## config.mk

```make
export PLATFORM = ihp-sg13g2
export DESIGN_NAME = gin_multicast_sender_flat
export DESIGN_NICKNAME = d
export VERILOG_FILES = /design/src/rtl/gin_multicast_sender_if.sv /design/src/rtl/gin_multicast_sender.sv /design/src/flat_wrapper.sv
export SDC_FILE = /design/constraint.sdc
export NUM_CORES = 1
export LEC_CHECK = 0
export ABC_AREA = 1
export BUFFER_PORTS_ARGS = -buffer_cell sg13g2_buf_2
export CAP_MARGIN = 20
export CORE_AREA = 20 20 205 208
export CTS_CLUSTER_DIAMETER = 200
export CTS_CLUSTER_SIZE = 5
export DETAILED_ROUTE_END_ITERATION = 6
export DIE_AREA = 0 0 225 228
export GPL_TIMING_DRIVEN = 0
export PLACE_DENSITY = 0.82
export SYNTH_ARGS = -nofsm -noshare
export SYNTH_HDL_FRONTEND = slang
export SYNTH_SLANG_ARGS = --single-unit
export TNS_END_PERCENT = 100
```

## constraint.sdc

```tcl
create_clock -name clk -period 2.4 [get_ports clk]
set_input_delay 0.24 -clock clk [delete_from_list [all_inputs] [get_ports clk]]
set_output_delay 0.24 -clock clk [all_outputs]
set_load 0.02 [all_outputs]
```

## src/rtl/gin_multicast_sender_if.sv

```systemverilog
// Handshake and bus bundle for the GIN multicast sender.
// The master modport is the sender side. The slave modport is the upstream buffer and the X/Y bus side.
interface gin_multicast_sender_if #(
  parameter int ROW_ID_LEN = 4,
  parameter int COL_ID_LEN = 4,
  parameter int VALUE_LEN  = 32
);
  logic                  in_valid;
  logic                  in_ready;
  logic [ROW_ID_LEN-1:0] in_row_tag;
  logic [COL_ID_LEN-1:0] in_col_tag;
  logic [VALUE_LEN-1:0]  in_value;

  logic                  gin_enable;
  logic                  gin_ready;
  logic [ROW_ID_LEN-1:0] gin_row_tag;
  logic [COL_ID_LEN-1:0] gin_col_tag;
  logic [VALUE_LEN-1:0]  gin_value;

  modport master (
    input  in_valid, in_row_tag, in_col_tag, in_value, gin_ready,
    output in_ready, gin_enable, gin_row_tag, gin_col_tag, gin_value
  );

  modport slave (
    output in_valid, in_row_tag, in_col_tag, in_value, gin_ready,
    input  in_ready, gin_enable, gin_row_tag, gin_col_tag, gin_value
  );
endinterface

```

## src/rtl/gin_multicast_sender.sv

```systemverilog
// GIN multicast bus source: a small FIFO feeding a registered X/Y bus output stage.
// Optional macro GIN_SENDER_STALL_CNT_EN enables the saturating stall-cycle counter.
module gin_multicast_sender #(
  parameter int ROW_ID_LEN = 4,
  parameter int COL_ID_LEN = 4,
  parameter int VALUE_LEN  = 32,
  parameter int FIFO_DEPTH = 4,
  parameter int CNT_LEN    = 16
) (
  input  logic               clk,
  input  logic               rst,
  gin_multicast_sender_if.master bus,
  output logic               busy,
  output logic [CNT_LEN-1:0] sent_count,
  output logic [CNT_LEN-1:0] stall_count
);

  localparam int PTR_W = $clog2(FIFO_DEPTH);
  localparam int CNT_W = PTR_W + 1;

  typedef struct packed {
    logic [ROW_ID_LEN-1:0] row;
    logic [COL_ID_LEN-1:0] col;
    logic [VALUE_LEN-1:0]  value;
  } pkt_t;

  typedef enum logic {
    IDLE,
    SEND
  } state_t;

  state_t state, state_next;

  pkt_t             mem [FIFO_DEPTH];
  logic [PTR_W-1:0] wr_ptr, rd_ptr;
  logic [CNT_W-1:0] count;

  logic [ROW_ID_LEN-1:0] row_q;
  logic [COL_ID_LEN-1:0] col_q;
  logic [VALUE_LEN-1:0]  value_q;
  logic [CNT_LEN-1:0]    sent_q;

  logic fifo_nonempty;
  logic fifo_has_room;
  logic push;
  logic pop;
  logic retire;
  logic stall;
  logic drain;
  logic enable;
  pkt_t in_pkt;
  pkt_t head;

  // FIFO status and the upstream handshake. in_ready comes only from count,
  // so a full FIFO refuses input even in a cycle that pops.
  always_comb begin
    fifo_nonempty = (count != '0);
    fifo_has_room = (count < CNT_W'(FIFO_DEPTH));
    push          = bus.in_valid & fifo_has_room;
    in_pkt        = '{row: bus.in_row_tag, col: bus.in_col_tag, value: bus.in_value};
    head          = mem[rd_ptr];
  end

  // State register
  always_ff @(posedge clk) begin
    if (rst) begin
      state <= IDLE;
    end else begin
      state <= state_next;
    end
  end

  // Next-state logic
  always_comb begin
    state_next = state;
    case (state)
      IDLE:    if (fifo_nonempty) state_next = SEND;
      SEND:    if (bus.gin_ready && !fifo_nonempty) state_next = IDLE;
      default: state_next = IDLE;
    endcase
  end

  // Output and control decode
  always_comb begin
    enable = 1'b0;
    pop    = 1'b0;
    retire = 1'b0;
    stall  = 1'b0;
    drain  = 1'b0;
    case (state)
      IDLE: begin
        pop = fifo_nonempty;
      end
      SEND: begin
        enable = 1'b1;
        retire = bus.gin_ready;
        stall  = ~bus.gin_ready;
        pop    = bus.gin_ready & fifo_nonempty;
        drain  = bus.gin_ready & ~fifo_nonempty;
      end
      default: ;
    endcase
  end

  // FIFO storage. The entries are not reset because count alone decides validity.
  always_ff @(posedge clk) begin
    if (push) mem[wr_ptr] <= in_pkt;
  end

  always_ff @(posedge clk) begin
    if (rst) begin
      wr_ptr <= '0;
      rd_ptr <= '0;
      count  <= '0;
    end else begin
      if (push) wr_ptr <= wr_ptr + PTR_W'(1);
      if (pop)  rd_ptr <= rd_ptr + PTR_W'(1);
      case ({push, pop})
        2'b10:   count <= count + CNT_W'(1);
        2'b01:   count <= count - CNT_W'(1);
        default: count <= count;
      endcase
    end
  end

  // Bus output registers. The value is cleared on the way back to IDLE, so
  // gin_value stays a plain flop and still reads 0 while gin_enable is low.
  always_ff @(posedge clk) begin
    if (rst) begin
      row_q   <= '0;
      col_q   <= '0;
      value_q <= '0;
    end else if (pop) begin
      row_q   <= head.row;
      col_q   <= head.col;
      value_q <= head.value;
    end else if (drain) begin
      value_q <= '0;
    end
  end

  always_ff @(posedge clk) begin
    if (rst) begin
      sent_q <= '0;
    end else if (retire) begin
      sent_q <= sent_q + CNT_LEN'(1);
    end
  end

`ifdef GIN_SENDER_STALL_CNT_EN
  logic [CNT_LEN-1:0] stall_q;

  always_ff @(posedge clk) begin
    if (rst) begin
      stall_q <= '0;
    end else if (stall && (stall_q != '1)) begin
      stall_q <= stall_q + CNT_LEN'(1);
    end
  end

  assign stall_count = stall_q;
`else
  logic unused_stall;
  assign unused_stall = stall;
  assign stall_count  = '0;
`endif

  assign bus.in_ready    = fifo_has_room;
  assign bus.gin_enable  = enable;
  assign bus.gin_row_tag = row_q;
  assign bus.gin_col_tag = col_q;
  assign bus.gin_value   = value_q;
  assign busy            = fifo_nonempty | enable;
  assign sent_count      = sent_q;

endmodule
```

## src/flat_wrapper.sv

```systemverilog
// flat-port wrapper written by rule: the top's interface ports become plain ports
module gin_multicast_sender_flat 
#(
  parameter int ROW_ID_LEN = 4,
  parameter int COL_ID_LEN = 4,
  parameter int VALUE_LEN  = 32,
  parameter int FIFO_DEPTH = 4,
  parameter int CNT_LEN    = 16
)
  (clk, rst, busy, sent_count, stall_count, bus_in_valid, bus_in_row_tag, bus_in_col_tag, bus_in_value, bus_gin_ready, bus_in_ready, bus_gin_enable, bus_gin_row_tag, bus_gin_col_tag, bus_gin_value);
  gin_multicast_sender_if #(.ROW_ID_LEN(ROW_ID_LEN), .COL_ID_LEN(COL_ID_LEN), .VALUE_LEN(VALUE_LEN)) bus_i ();
  input  logic clk;
  input  logic rst;
  output logic busy;
  output logic [CNT_LEN-1:0] sent_count;
  output logic [CNT_LEN-1:0] stall_count;
  input wire logic [$bits(bus_i.in_valid)-1:0] bus_in_valid;
  input wire logic [$bits(bus_i.in_row_tag)-1:0] bus_in_row_tag;
  input wire logic [$bits(bus_i.in_col_tag)-1:0] bus_in_col_tag;
  input wire logic [$bits(bus_i.in_value)-1:0] bus_in_value;
  input wire logic [$bits(bus_i.gin_ready)-1:0] bus_gin_ready;
  output wire logic [$bits(bus_i.in_ready)-1:0] bus_in_ready;
  output wire logic [$bits(bus_i.gin_enable)-1:0] bus_gin_enable;
  output wire logic [$bits(bus_i.gin_row_tag)-1:0] bus_gin_row_tag;
  output wire logic [$bits(bus_i.gin_col_tag)-1:0] bus_gin_col_tag;
  output wire logic [$bits(bus_i.gin_value)-1:0] bus_gin_value;
  assign bus_i.in_valid = bus_in_valid;
  assign bus_i.in_row_tag = bus_in_row_tag;
  assign bus_i.in_col_tag = bus_in_col_tag;
  assign bus_i.in_value = bus_in_value;
  assign bus_i.gin_ready = bus_gin_ready;
  assign bus_in_ready = bus_i.in_ready;
  assign bus_gin_enable = bus_i.gin_enable;
  assign bus_gin_row_tag = bus_i.gin_row_tag;
  assign bus_gin_col_tag = bus_i.gin_col_tag;
  assign bus_gin_value = bus_i.gin_value;
  gin_multicast_sender #(.ROW_ID_LEN(ROW_ID_LEN), .COL_ID_LEN(COL_ID_LEN), .VALUE_LEN(VALUE_LEN), .FIFO_DEPTH(FIFO_DEPTH), .CNT_LEN(CNT_LEN)) u_core (.clk(clk), .rst(rst), .bus(bus_i), .busy(busy), .sent_count(sent_count), .stall_count(stall_count));
endmodule
```

### Word-level counts from Yosys, hierarchy flattened

Memories as Yosys holds them, arrays and structs flattened. A register that Yosys moved wholly into a read port is not among the register bits.
Index checks and enable logic that the tools add are counted.

| storage, ports and cells | value |
|---|---|
| register bits after elaboration | 64 |
| bits in writable memories | 160 |
| output and inout bits | 75 |
| logic and storage cells | 42 |
| memories | 1 |

| operators by class | value |
|---|---|
| add/sub/neg operators | 5 |
| magnitude comparators | 1 |
| eq/ne operators | 2 |
| multiplexer cells | 14 |
| bitwise operators | 6 |
| reductions and logical operators | 5 |

Memory list:

| name | words | width | read ports | clocked after memory_dff | wr ports | line | source |
|---|---|---|---|---|---|---|---|
| u_core.mem | 4 | 40 | 1 | 1 | 1 | gin_multicast_sender.sv:34 | `pkt_t mem [FIFO_DEPTH];` |

Operators by type and width:

| cell | count |
|---|---|
| two-way mux 32 bit | 2 |
| adder 16 x 1 -> 16 bit (second input constant) | 1 |
| two-way mux 1 bit | 7 |
| one-hot mux 3 bit (2 select lines) | 1 |
| adder 2 x 1 -> 2 bit (second input constant) | 2 |
| two-way mux 2 bit | 2 |
| one-hot mux 1 bit (2 select lines) | 2 |
| nonzero test 2 bit | 2 |
| adder 3 x 1 -> 3 bit (second input constant) | 1 |
| bitwise AND 1 bit | 3 |
| < comparator 3 bit (second input constant) | 1 |
| nonzero test 3 bit | 1 |
| subtractor 3 x 1 -> 3 bit (second input constant) | 1 |
| equality test 2 x 1 -> 1 bit (second input constant) | 1 |
| equality test 2 bit (second input constant) | 1 |
| inverter 1 bit | 2 |
| logical AND 1 bit | 1 |
| logical NOT 1 bit | 1 |
| bitwise OR 1 bit | 1 |

### Depth between registers and ports, before layout

Gate-level depths: netlist of run 1.

| depth | value |
|---|---|
| depth in word-level cells | 6 |
| gate-level depth with buffers | 10 |
| mapped depth without buffers | 10 |

### Worst setup path before layout of run 1

No wires, ideal clock.

| timing path | value |
|---|---|
| path kind | reg2reg |
| from | register u_core.sent_q[0] (netlist: u_core.sent_count[0]) |
| to | register u_core.sent_q[15] (netlist: u_core.sent_count[15]) |
| arrival | 1307 ps |
| data required time | 2280 ps |
| path slack | 974 ps |
| stages on the path, launching flop included | 10 |
| path buffers | 0 |
| clock period less this slack | 1426 ps |
| cells stage by stage | dfrbpq_1 -> nand2_1 -> nor2_2 -> nand4_1 -> nor3_2 -> nand4_1 -> nor3_2 -> nand3_1 -> nand2b_2 -> nor2b_2 |

| between the ends | value |
|---|---|
| longest elaborated chain between the ends | 1 |

RTL lines:

| item | line | source |
|---|---|---|
| start, declared | gin_multicast_sender.sv:41 | `logic [CNT_LEN-1:0] sent_q;` |
| start signal, assigned | gin_multicast_sender.sv:146 | `sent_q <= sent_q + CNT_LEN'(1);` |
| adder 16 x 1 -> 16 bit | gin_multicast_sender.sv:146 |  |

No other way between the ends.
A chain may end at the register's enable or synchronous reset.

==> results of run 1 <==
[flip-flops by register name, indices dropped and copies added, names as in the netlist, named ones only]
register and flops:
u_core.sent_count 16, u_core.rd_ptr 2, u_core.state 1, u_core.bus.gin_col_tag 4, u_core.wr_ptr 2, u_core.mem 160
u_core.bus.gin_value 32, u_core.count 3, u_core.bus.gin_row_tag 4
[logic make-up after synthesis]
| family | count (synthesis) |
|---|---|
| AO/OA/AOI/OAI | 335 |
| AND/OR/NAND/NOR | 372 |
| multiplexers | 8 |
| buffers and inverters | 197 |
| other | 2 |
| flip-flops | 226 |
[report_power, final]
part           internal (W)  switching, W
clock network       0.00319       0.00132
logic              0.000965       0.00178
registers           0.00659      0.000352
[worst max-delay path: cells and delay by family, from the launching register on]
| kind | cells | cell delay [ns] |
|---|---|---|
| buffers and inverters | 6 | 1.03 |
| AND/OR/NAND/NOR | 1 | 0.15 |
| flip-flops | 1 | 0.16 |
| AO/OA/AOI/OAI | 2 | 0.23 |
[worst paths after layout]
check / from / to / slack (ns) / cells after the start
hold / removal: bus_in_value[17] / u_core.mem[3][17] / 0.11 / 3
setup / recovery: register / u_core.bus.gin_value[13] / 0.70 / 9
setup reg to reg: register / u_core.bus.gin_value[13] / 0.70 / 9
hold reg to reg: u_core.mem[1][9] / u_core.mem[1][9] / 0.28 / 2
[final cells by class]
| cell class | count | area [um^2] | area share |
|---|---|---|---|
| flip-flops and latches | 226 | 11100 | 0.459 |
| multi-input cells | 715 | 6200 | 0.257 |
| clock buffers | 58 | 2410 | 0.100 |
| tie cells | 242 | 1760 | 0.0728 |
| repair buffers | 174 | 1450 | 0.0599 |
| plain buffers | 92 | 668 | 0.0277 |
| inverters | 105 | 572 | 0.0237 |
| clock inverters | 1 | 5.44 | 0.000226 |
[metrics by stage]
stage	setup slack, ns	utilization
5_1_grt	0.574	0.705
3_5_place_dp	0.690	0.634
2_1_floorplan	0.974	-
6_report	0.698	0.705
4_1_cts	0.704	0.705
3_3_place_gp	0.776	0.619
[layer usage]
layer / up-vias / part of all wire
Metal1: 4622 / -
Metal3: 317 / 0.42
Metal2: 4055 / 0.53
Metal5: - / 0.0019
Metal4: 6 / 0.052
[layout by cell type, fill, tap and decap left out]
| cell type | instances |
|---|---|
| sg13g2_nand2_1 | 185 |
| sg13g2_nand3_1 | 19 |
| sg13g2_a21oi_1 | 112 |
| sg13g2_buf_2 | 101 |
| sg13g2_tiehi | 226 |
| sg13g2_nor2_2 | 1 |
| sg13g2_nor3_1 | 32 |
| sg13g2_inv_1 | 106 |
| sg13g2_buf_16 | 48 |
| sg13g2_buf_1 | 165 |
| sg13g2_nor2b_2 | 2 |
| sg13g2_a21o_1 | 16 |
| sg13g2_dfrbpq_1 | 226 |
| sg13g2_a221oi_1 | 1 |
| sg13g2_nand4_1 | 3 |
| sg13g2_tielo | 16 |
| sg13g2_nand2b_2 | 1 |
| sg13g2_nand2_2 | 2 |
| sg13g2_o21ai_1 | 198 |
| sg13g2_a22oi_1 | 8 |
| sg13g2_nor2_1 | 81 |
| sg13g2_nor3_2 | 3 |
| sg13g2_buf_8 | 10 |
| sg13g2_and3_1 | 1 |
| sg13g2_nand2b_1 | 42 |
| sg13g2_mux2_1 | 8 |
==> flow_summary.yaml, run 1 <==
grt:
  gr-usage-metal4: 0.00173
  grt_max_degree: 9
  use_metal3: 0.163
  antenna_violations_before_repair: 0
  grt_busiest_layer: "Metal2"
  global_route.usage.total: 0.109
  grt.overflow.total: 0
  grt_pass1_vias: 9131
  globalRoutemetal2Util: 0.285
  grt_first_pass_wirelength_um: 65000
synthesis:
  post-synth-top-area-fraction: 0.598
  synth_area_mm2: 0.0185
  compound_gate_portion_of_the_synthesized_area: 0.168
  synthTopCellsByCount: "sg13g2_dfrbpq_1 (226), sg13g2_o21ai_1 (198), sg13g2_nand2_1 (185), sg13g2_a21oi_1 (112), sg13g2_inv_1 (105)"
  synthCells: 1140
  yosys.area_share.xor_xnor: 0
  synth-seq-cells: 226
  synth-warning-count: 1
  dominant_combinational_cell_family_by_area_after_synthesis: "compound AO/OA/AOI/OAI gates"
  ys_top_cells_by_area: "sg13g2_dfrbpq_1 (60%), sg13g2_o21ai_1 (9.7%), sg13g2_nand2_1 (7.2%), sg13g2_a21oi_1 (5.5%), sg13g2_buf_1 (3.6%)"
  synth_largest_area_cell: "sg13g2_dfrbpq_1"
  count_of_unique_library_cells_instantiated_by_yosys: 23
  synth_simple_gate_area_frac: 0.159
  syn_avg_cell_area_um2: 16.3
  synthMuxAreaShare: 0.00783
  synth.yosys.seq_area_share: 0.598
  synth_most_common_cell: "sg13g2_dfrbpq_1"
  ys.flop_type: "sg13g2_dfrbpq_1"
critical_path:
  largest_fanout_on_the_critical_path: 8
  worst_path_most_repeated_cell: "sg13g2_buf_1"
  worstPathArrival_ns: 1.88
  worst_path_max_delay_cell: "sg13g2_buf_1"
  worst_ep_required_time_ns: 2.58
  start_kind: "register"
  crit_path_cell_trace: "buf_1 > inv_1 > buf_1 > buf_1 > buf_1 > buf_1 > nand3_1 > a21o_1 > a21oi_1"
  critPathCaptureType: "register"
  crit_path_category: "reg -> reg"
  timing.critical_path.slowest_cell_delay_ns: 0.25
route:
  via_per_inst: 5.58
  drc: 0
  vias: 9000
  drt_iter0_markers: 488
  overall_routed_net_length_um: 42000
  wirelength_metal2_um: 22100
  detailroute.wirelength.metal3_um: 17600
  routed_length_on_metal4_um: 2170
  detail_route.wl_per_cell_um: 26.0
  dr.pass1.iters: 4
  antenna_violating_nets_post_route: 0
power:
  leakagePower_nw: 794
  p_total_w: 0.0142
  ir_drop_uv: 7800
  pwr_density_cell_mw_per_mm2: 588
sta:
  final_hold_viol_count: 0
  fin_tns_setup_ns: 0
  timing.fmax_ghz: 0.587
  hold-worst-slack_ns: 0.109
  grt_setup_unrepaired: "false"
  layout_min_cycle_time_ns: 1.70
  finalCritPeriodShare: 0.709
  max_slew_margin: 0.875
  finalClockSkew_ns: 0.0115
  drv_fanout: 0
  timing.final.setup_violations: 0
  timing.final.max_slew_violations: 0
  timing_worst_slew_pin_value_ns: 0.313
finish:
  total_number_of_nets_in_the_final_design: 1655
  nFillCells: 1580
  finish.cell_count_without_fillers: 1613
  layout-drive-gt1-share: 0.104
  stdcell_area_mm2: 0.0241
  flow.area_growth_from_synthesis_pct: 30.3
  antenna_fix_cells: 0
clock_tree:
  hold_buffers: 0
  tritoncts.num_buffers: 55
  cts_repair_resize_count: 0
  clk_latency_ns: 0.32
  clock_tree_from_tritoncts: "built"
  htree_num_levels: 3
  path_clk_slew_ns: 0.02
  clockRootBuffer: "sg13g2_buf_8"
  post-cts-setup-buffers: 0
  cts.sinks: 226
  clockBufferDepth: 3
die:
  design.portCount: 119
  die_x_um: 225
  n_tap_cell: 0
  placementRows: 49
  die_height_um: 228
  core-area_mm2: 0.0342
  floorplan.initialDensity: 0.541
  die_outline_area_mm2: 0.0513
placed_design:
  io_buffers: 101
  placedInstanceArea_mm2: 0.0217
  placed_cells_incl_taps: 1554
  detailed_place_hpwl_um: 32000
  gp_congestion: 0.502
run:
  max_capacitance_violation_count: 0
status:
  status: "complete, no violations"
min_path:
  path_class_of_the_lowest_slack_min_delay_path: "in -> reg"
No activity file was read; power rests on OpenSTA's default activity.
==> run 2: changes to the inputs <==
Settings changed: CORE_AREA 20 20 205 208 to 20 20 210 213, DIE_AREA 0 0 225 228 to 0 0 230 233, PLACE_DENSITY 0.82 to 0.81.
Clock period 2.4 ns to 1.5 ns, I/O delays scaled along.
==> run 2 against run 1 <==
Compared with the run above: sequential power increased by 60%; first-iteration DRC count increased by 22%; sequential cell count unchanged; routed wire length increased by 3.8%; sequential share of layout area decreased by 0.72 points; largest power group unchanged; non-clock buffer count increased by 29; power increased by 62%; worst setup slack got worse by 0.69 ns; largest cell class unchanged.
==> flow_summary.yaml, run 2 (synthesized netlist as in run 1, its figures left out) <==
clock_tree:
  clockRootBuffer: "sg13g2_buf_8"
  cts.sinks: 226
  clk_latency_ns: 0.31
  tritoncts.num_buffers: 55
  htree_num_levels: 3
  clock_tree_from_tritoncts: "built"
  path_clk_slew_ns: 0.02
  clockBufferDepth: 3
route:
  antenna_violating_nets_post_route: 0
  drt_iter0_markers: 597
  overall_routed_net_length_um: 43600
  via_per_inst: 5.69
  vias: 9345
  drc: 0
  dr.pass1.iters: 5
  detail_route.wl_per_cell_um: 26.5
critical_path:
  ff2ff_setup_slack_ns: 0.003
  largest_fanout_on_the_critical_path: 3
  worstPathArrival_ns: 1.68
  r2r.worst_path.cells: 18
  worst_ep_required_time_ns: 1.68
  rr_endpoint: "u_core.sent_count[0]"
  start_kind: "register"
  critPathCaptureType: "register"
  critical_path.reg2reg.startpoint: "u_core.state"
  crit_path_category: "reg -> reg"
sta:
  timing_worst_slew_pin_value_ns: 0.251
  layout_min_cycle_time_ns: 1.50
  finalClockSkew_ns: 0.00787
  drv_fanout: 0
  timing.final.setup_violations: 0
  timing.fmax_ghz: 0.668
  max_slew_margin: 0.900
  finalCritPeriodShare: 0.998
  grt_setup_unrepaired: "true"
  final_hold_viol_count: 0
  timing.final.max_slew_violations: 0
power:
  power.sequential.fraction: 0.486
  ir_drop_uv: 17900
  p_total_w: 0.0229
  leakagePower_nw: 875
  switchingPower_w: 0.00559
  clock_power_share: 0.314
  power.combinational.fraction: 0.201
  cellInternalPower_w: 0.0174
  pwr_density_cell_mw_per_mm2: 935
  p_sw_frac: 0.244
finish:
  antenna_fix_cells: 0
  mostFrequentLayoutCell: "sg13g2_tiehi"
  nFillCells: 1694
  flow.area_growth_from_synthesis_pct: 32.4
  largest_register_ffs: 160
  regArea_mm2: 0.0111
  stdcell_area_mm2: 0.0245
  multiInputGateArea_mm2: 0.00622
  layout-drive-gt1-share: 0.129
  total_number_of_nets_in_the_final_design: 1684
  top_register: "u_core.mem"
  most-common-layout-cells: "sg13g2_tiehi (226), sg13g2_dfrbpq_1 (223), sg13g2_o21ai_1 (198), sg13g2_nand2_1 (182), sg13g2_buf_1 (155)"
  final_util: 0.685
die:
  design.portCount: 119
  n_tap_cell: 0
  core-area_mm2: 0.0358
  die_x_um: 230
  die_height_um: 233
  placementRows: 50
  floorplan.initialDensity: 0.517
  die_outline_area_mm2: 0.0536
grt:
  antenna_violations_before_repair: 0
  grt_pass1_vias: 9163
  grt.overflow.total: 0
  grt_busiest_layer: "Metal2"
  globalRoutemetal2Util: 0.278
  use_metal3: 0.160
  grt_max_degree: 9
  grt_first_pass_wirelength_um: 66000
  gr-usage-metal4: 0.00113
  global_route.usage.total: 0.107
min_path:
  whs_path_depth: 3
  worstHoldEndpoint: "u_core.mem[3][16]"
  hold_path_startpoint: "bus_in_value[16]"
  path_class_of_the_lowest_slack_min_delay_path: "in -> reg"
placed_design:
  detailed_place_hpwl_um: 32400
  placedInstanceArea_mm2: 0.0217
  gp_congestion: 0.495
  io_buffers: 101
status:
  status: "complete, no violations"
run:
  max_capacitance_violation_count: 0
## run 2: changes by cell type in the layout (fill, tap and decap cells not counted)
cell / delta
sg13g2_buf_4: +11
sg13g2_nor3_2: +1
sg13g2_dfrbpq_2: +3
sg13g2_inv_1: -1
sg13g2_nand2_2: +3
sg13g2_dfrbpq_1: -3
sg13g2_buf_2: +24
sg13g2_nor3_1: -1
sg13g2_dlygate4sd3_1: +4
sg13g2_nand2_1: -3
sg13g2_buf_1: -10
sg13g2_inv_2: +1
## run 2: final cells by class
| class | count | area share |
|---|---|---|
| Multi-Input combinational cell | 715 | 0.254 |
| Buffer | 91 | 0.0273 |
| Clock inverter | 1 | 0.000222 |
| Clock buffer | 58 | 0.0984 |
| Inverter | 105 | 0.0234 |
| Sequential cell | 226 | 0.452 |
| Timing Repair Buffer | 204 | 0.0740 |
| Tie cell | 242 | 0.0716 |
## run 2: per-layer routing
layer	part of all wire	routed length (um)	vias up
Metal5	0	0	-
Metal4	0.053	2290	0
Metal3	0.42	18300	340
Metal2	0.53	23000	4328
Metal1	-	-	4677
## run 2: worst max-delay path by stage
stage | slack [ns] | cells after the start | startpoint | end
2_1_floorplan | 0.07 | 9 | u_core.sent_count[0] | u_core.sent_count[15]
3_3_place_gp | -0.04 | 9 | u_core.sent_count[0] | u_core.sent_count[15]
3_5_place_dp | -0.17 | 10 | register | u_core.bus.gin_value[27]
4_1_cts | 0.008 | 9 | register | u_core.bus.gin_value[11]
5_1_grt | -0.1 | 18 | u_core.state | u_core.sent_count[0]
6_report | 0.003 | 18 | u_core.state | u_core.sent_count[0]
## run 2: repair_timing
item	in CTS	in global routing
resized for setup	20	34
gates cloned	0	0
setup endpoints to repair	55	150
hold endpoints to repair	3	1
pin swaps	5	10
hold buffers	3	1
setup buffers	7	19
## run 2: worst max-delay path: stages, from the launching register on
cell and delay, ns:
sg13g2_dfrbpq_2 0.19, sg13g2_nand2_2 0.06, sg13g2_buf_1 0.07, sg13g2_buf_1 0.06
sg13g2_buf_1 0.07, sg13g2_buf_1 0.06, sg13g2_buf_1 0.06, sg13g2_buf_1 0.07
sg13g2_buf_1 0.06, sg13g2_buf_1 0.07, sg13g2_buf_1 0.06, sg13g2_buf_1 0.06
sg13g2_buf_1 0.06, sg13g2_buf_1 0.06, sg13g2_buf_1 0.06, sg13g2_buf_1 0.06
sg13g2_inv_1 0.06, sg13g2_o21ai_1 0.08, sg13g2_a21oi_1 0.08
## run 2: power groups by stage
stage | clock (W) | sequential, W | combinational (W)
floorplan | 0 | 0.0112 | 0.00242
global placement | 0 | 0.0111 | 0.00390
detailed placement | 0 | 0.0112 | 0.00431
CTS | 0.00722 | 0.0111 | 0.00443
global route | 0.00745 | 0.0112 | 0.00508
finish | 0.00720 | 0.0111 | 0.00460
## run 2: metrics by stage
step           cells  setup slack, ns  hold WS [ns]  TNS (ns)
2_1_floorplan   1380           0.0739         0.249         0
4_1_cts         1623          0.00762      0.000182         0
3_3_place_gp    1481          -0.0437         0.276   -0.0552
3_5_place_dp    1554           -0.171         0.279     -2.66
5_1_grt         1642          -0.0987      0.000105    -0.296
6_report        1642          0.00339        0.0236         0
==> run 3: changes to the inputs <==
Settings changed: CORE_AREA 20 20 210 213 to 20 20 194 231, DIE_AREA 0 0 230 233 to 0 0 214 251, HOLD_SLACK_MARGIN set to 0.02.
==> run 3 against run 2 <==
Compared with the run above: critical path depth is 7 lower; utilization down 0.56 points; clock skew shrank 0.0019 ns; die area up 0.23%; non-clock buffer count decreased by 1; register-to-register slack improved by 0.06 ns; sequential share of layout area barely moved; power shrank 0.81%; first-iteration DRC count shrank 13%; via count is 1.2% lower; sequential cell count did not move; critical path type unchanged; critical endpoint is now u_core.sent_count[15]; largest power group unchanged.
==> flow_summary.yaml, run 3 (synthesized netlist as in run 1, its figures left out) <==
status:
  status: "complete, no violations"
sta:
  max_slew_margin: 0.890
  timing.final.setup_violations: 0
  timing.final.max_slew_violations: 0
  finalCritPeriodShare: 0.959
  layout_min_cycle_time_ns: 1.44
  timing_worst_slew_pin_value_ns: 0.277
  hold-worst-slack_ns: 0.0424
  drv_fanout: 0
  grt_setup_unrepaired: "true"
  fin_tns_setup_ns: 0
  finalClockSkew_ns: 0.00592
  timing.fmax_ghz: 0.695
  final_hold_viol_count: 0
clock_tree:
  clockBufferDepth: 3
  htree_num_levels: 3
  cts.sinks: 226
  clockRootBuffer: "sg13g2_buf_8"
  clk_latency_ns: 0.31
  clock_tree_from_tritoncts: "built"
  path_clk_slew_ns: 0.02
  tritoncts.num_buffers: 55
critical_path:
  critPathCaptureType: "register"
  timing.critical_path.slowest_cell_delay_ns: 0.19
  worstPathArrival_ns: 1.64
  worst_path_most_repeated_cell: "sg13g2_nand4_1"
  worst_path_max_delay_cell: "sg13g2_dfrbpq_2"
  cp_num_buf_inv: 2
  largest_fanout_on_the_critical_path: 5
  start_kind: "register"
  crit_path_cell_trace: "nand2_2 > nor2_2 > nand4_1 > nor3_2 > nand4_1 > buf_2 > nor3_2 > buf_1 > nand4_1 > nand2_1 > nor2b_2"
  cell_family_with_most_cp_delay: "simple AND/OR/NAND/NOR gates"
  worst_ep_required_time_ns: 1.70
  crit_path_category: "reg -> reg"
die:
  die_x_um: 214
  die_outline_area_mm2: 0.0537
  design.portCount: 119
  floorplan.initialDensity: 0.513
  core-area_mm2: 0.0361
  placementRows: 55
  n_tap_cell: 0
  die_height_um: 251
route:
  vias: 9231
  via_per_inst: 5.63
  overall_routed_net_length_um: 41700
  antenna_violating_nets_post_route: 0
  drc: 0
  drt_iter0_markers: 518
  dr.pass1.iters: 5
  detail_route.wl_per_cell_um: 25.4
power:
  pwr_density_cell_mw_per_mm2: 928
  p_total_w: 0.0228
  power.combinational.fraction: 0.195
  ir_drop_uv: 15700
  switchingPower_w: 0.00546
  clock_power_share: 0.316
  power.sequential.fraction: 0.489
  p_sw_frac: 0.240
  cellInternalPower_w: 0.0173
  leakagePower_nw: 900
grt:
  grt.overflow.total: 0
  global_route.usage.total: 0.104
  grt_pass1_vias: 9191
  grt_max_degree: 9
  antenna_violations_before_repair: 0
  grt_first_pass_wirelength_um: 63800
finish:
  mostFrequentLayoutCell: "sg13g2_tiehi"
  final_util: 0.679
  most-common-layout-cells: "sg13g2_tiehi (226), sg13g2_dfrbpq_1 (223), sg13g2_o21ai_1 (198), sg13g2_nand2_1 (183), sg13g2_buf_1 (154)"
  flow.area_growth_from_synthesis_pct: 32.4
  stdcell_area_mm2: 0.0245
  largest_register_ffs: 160
  total_number_of_nets_in_the_final_design: 1683
  antenna_fix_cells: 0
  top_register: "u_core.mem"
  layout-drive-gt1-share: 0.123
placed_design:
  placedInstanceArea_mm2: 0.0217
  detailed_place_hpwl_um: 30800
  io_buffers: 101
  gp_congestion: 0.493
min_path:
  path_class_of_the_lowest_slack_min_delay_path: "in -> reg"
run:
  max_capacitance_violation_count: 0
[run 3: final timing paths]
check | endpoint | cells after the start | startpoint | slack [ns]
min | u_core.mem[3][28] | 3 | bus_in_value[28] | 0.04
min reg2reg | u_core.mem[0][13] | 2 | u_core.mem[0][13] | 0.28
max | u_core.sent_count[15] | 11 | u_core.sent_count[1] | 0.06
max reg2reg | u_core.sent_count[15] | 11 | u_core.sent_count[1] | 0.06
[run 3: cell type report]
type / count / area, um^2
inverter: 105 / 572
sequential: 226 / 11100
tie: 242 / 1760
fill: 1685 / 11600
clock inverter: 1 / 5.44
clock buffer: 58 / 2410
timing repair buffer: 202 / 1820
buffer: 92 / 668
multi-input combinational: 715 / 6210
[run 3: power groups by stage]
stage	registers, W	clock network [W]	logic (W)
finish	0.0111	0.00720	0.00443
global placement	0.0111	0	0.00388
CTS	0.0111	0.00722	0.00435
floorplan	0.0112	0	0.00242
detailed placement	0.0111	0	0.00424
global route	0.0112	0.00745	0.00493
[run 3: per-layer routing]
layer / wire (um) / vias up / global-route usage
Metal1: - / 4672 / -
Metal3: 16700 / 326 / 0.148
Metal4: 2470 / 0 / 0.00764
Metal5: 0 / - / 0
Metal2: 22500 / 4233 / 0.275
[run 3: what timing repair did]
| action | in CTS | in global routing |
|---|---|---|
| cloned | 0 | 0 |
| hold buffers | 11 | 0 |
| endpoints found under the setup margin | 26 | 148 |
| pin swaps | 4 | 5 |
| resized for setup | 11 | 26 |
| endpoints found under the hold margin | 11 | 0 |
| setup buffers | 6 | 11 |
[run 3: through the flow]
step	setup WS [ns]	instances
2_1_floorplan	0.0739	1380
3_3_place_gp	-0.0372	1481
3_5_place_dp	-0.0871	1554
4_1_cts	-0.00151	1630
5_1_grt	-0.0465	1641
6_report	0.0611	1641
[run 3: worst min-delay path, cell delays in order]
cell and delay (ns):
sg13g2_buf_2 0.07, sg13g2_nand2_1 0.04, sg13g2_o21ai_1 0.04
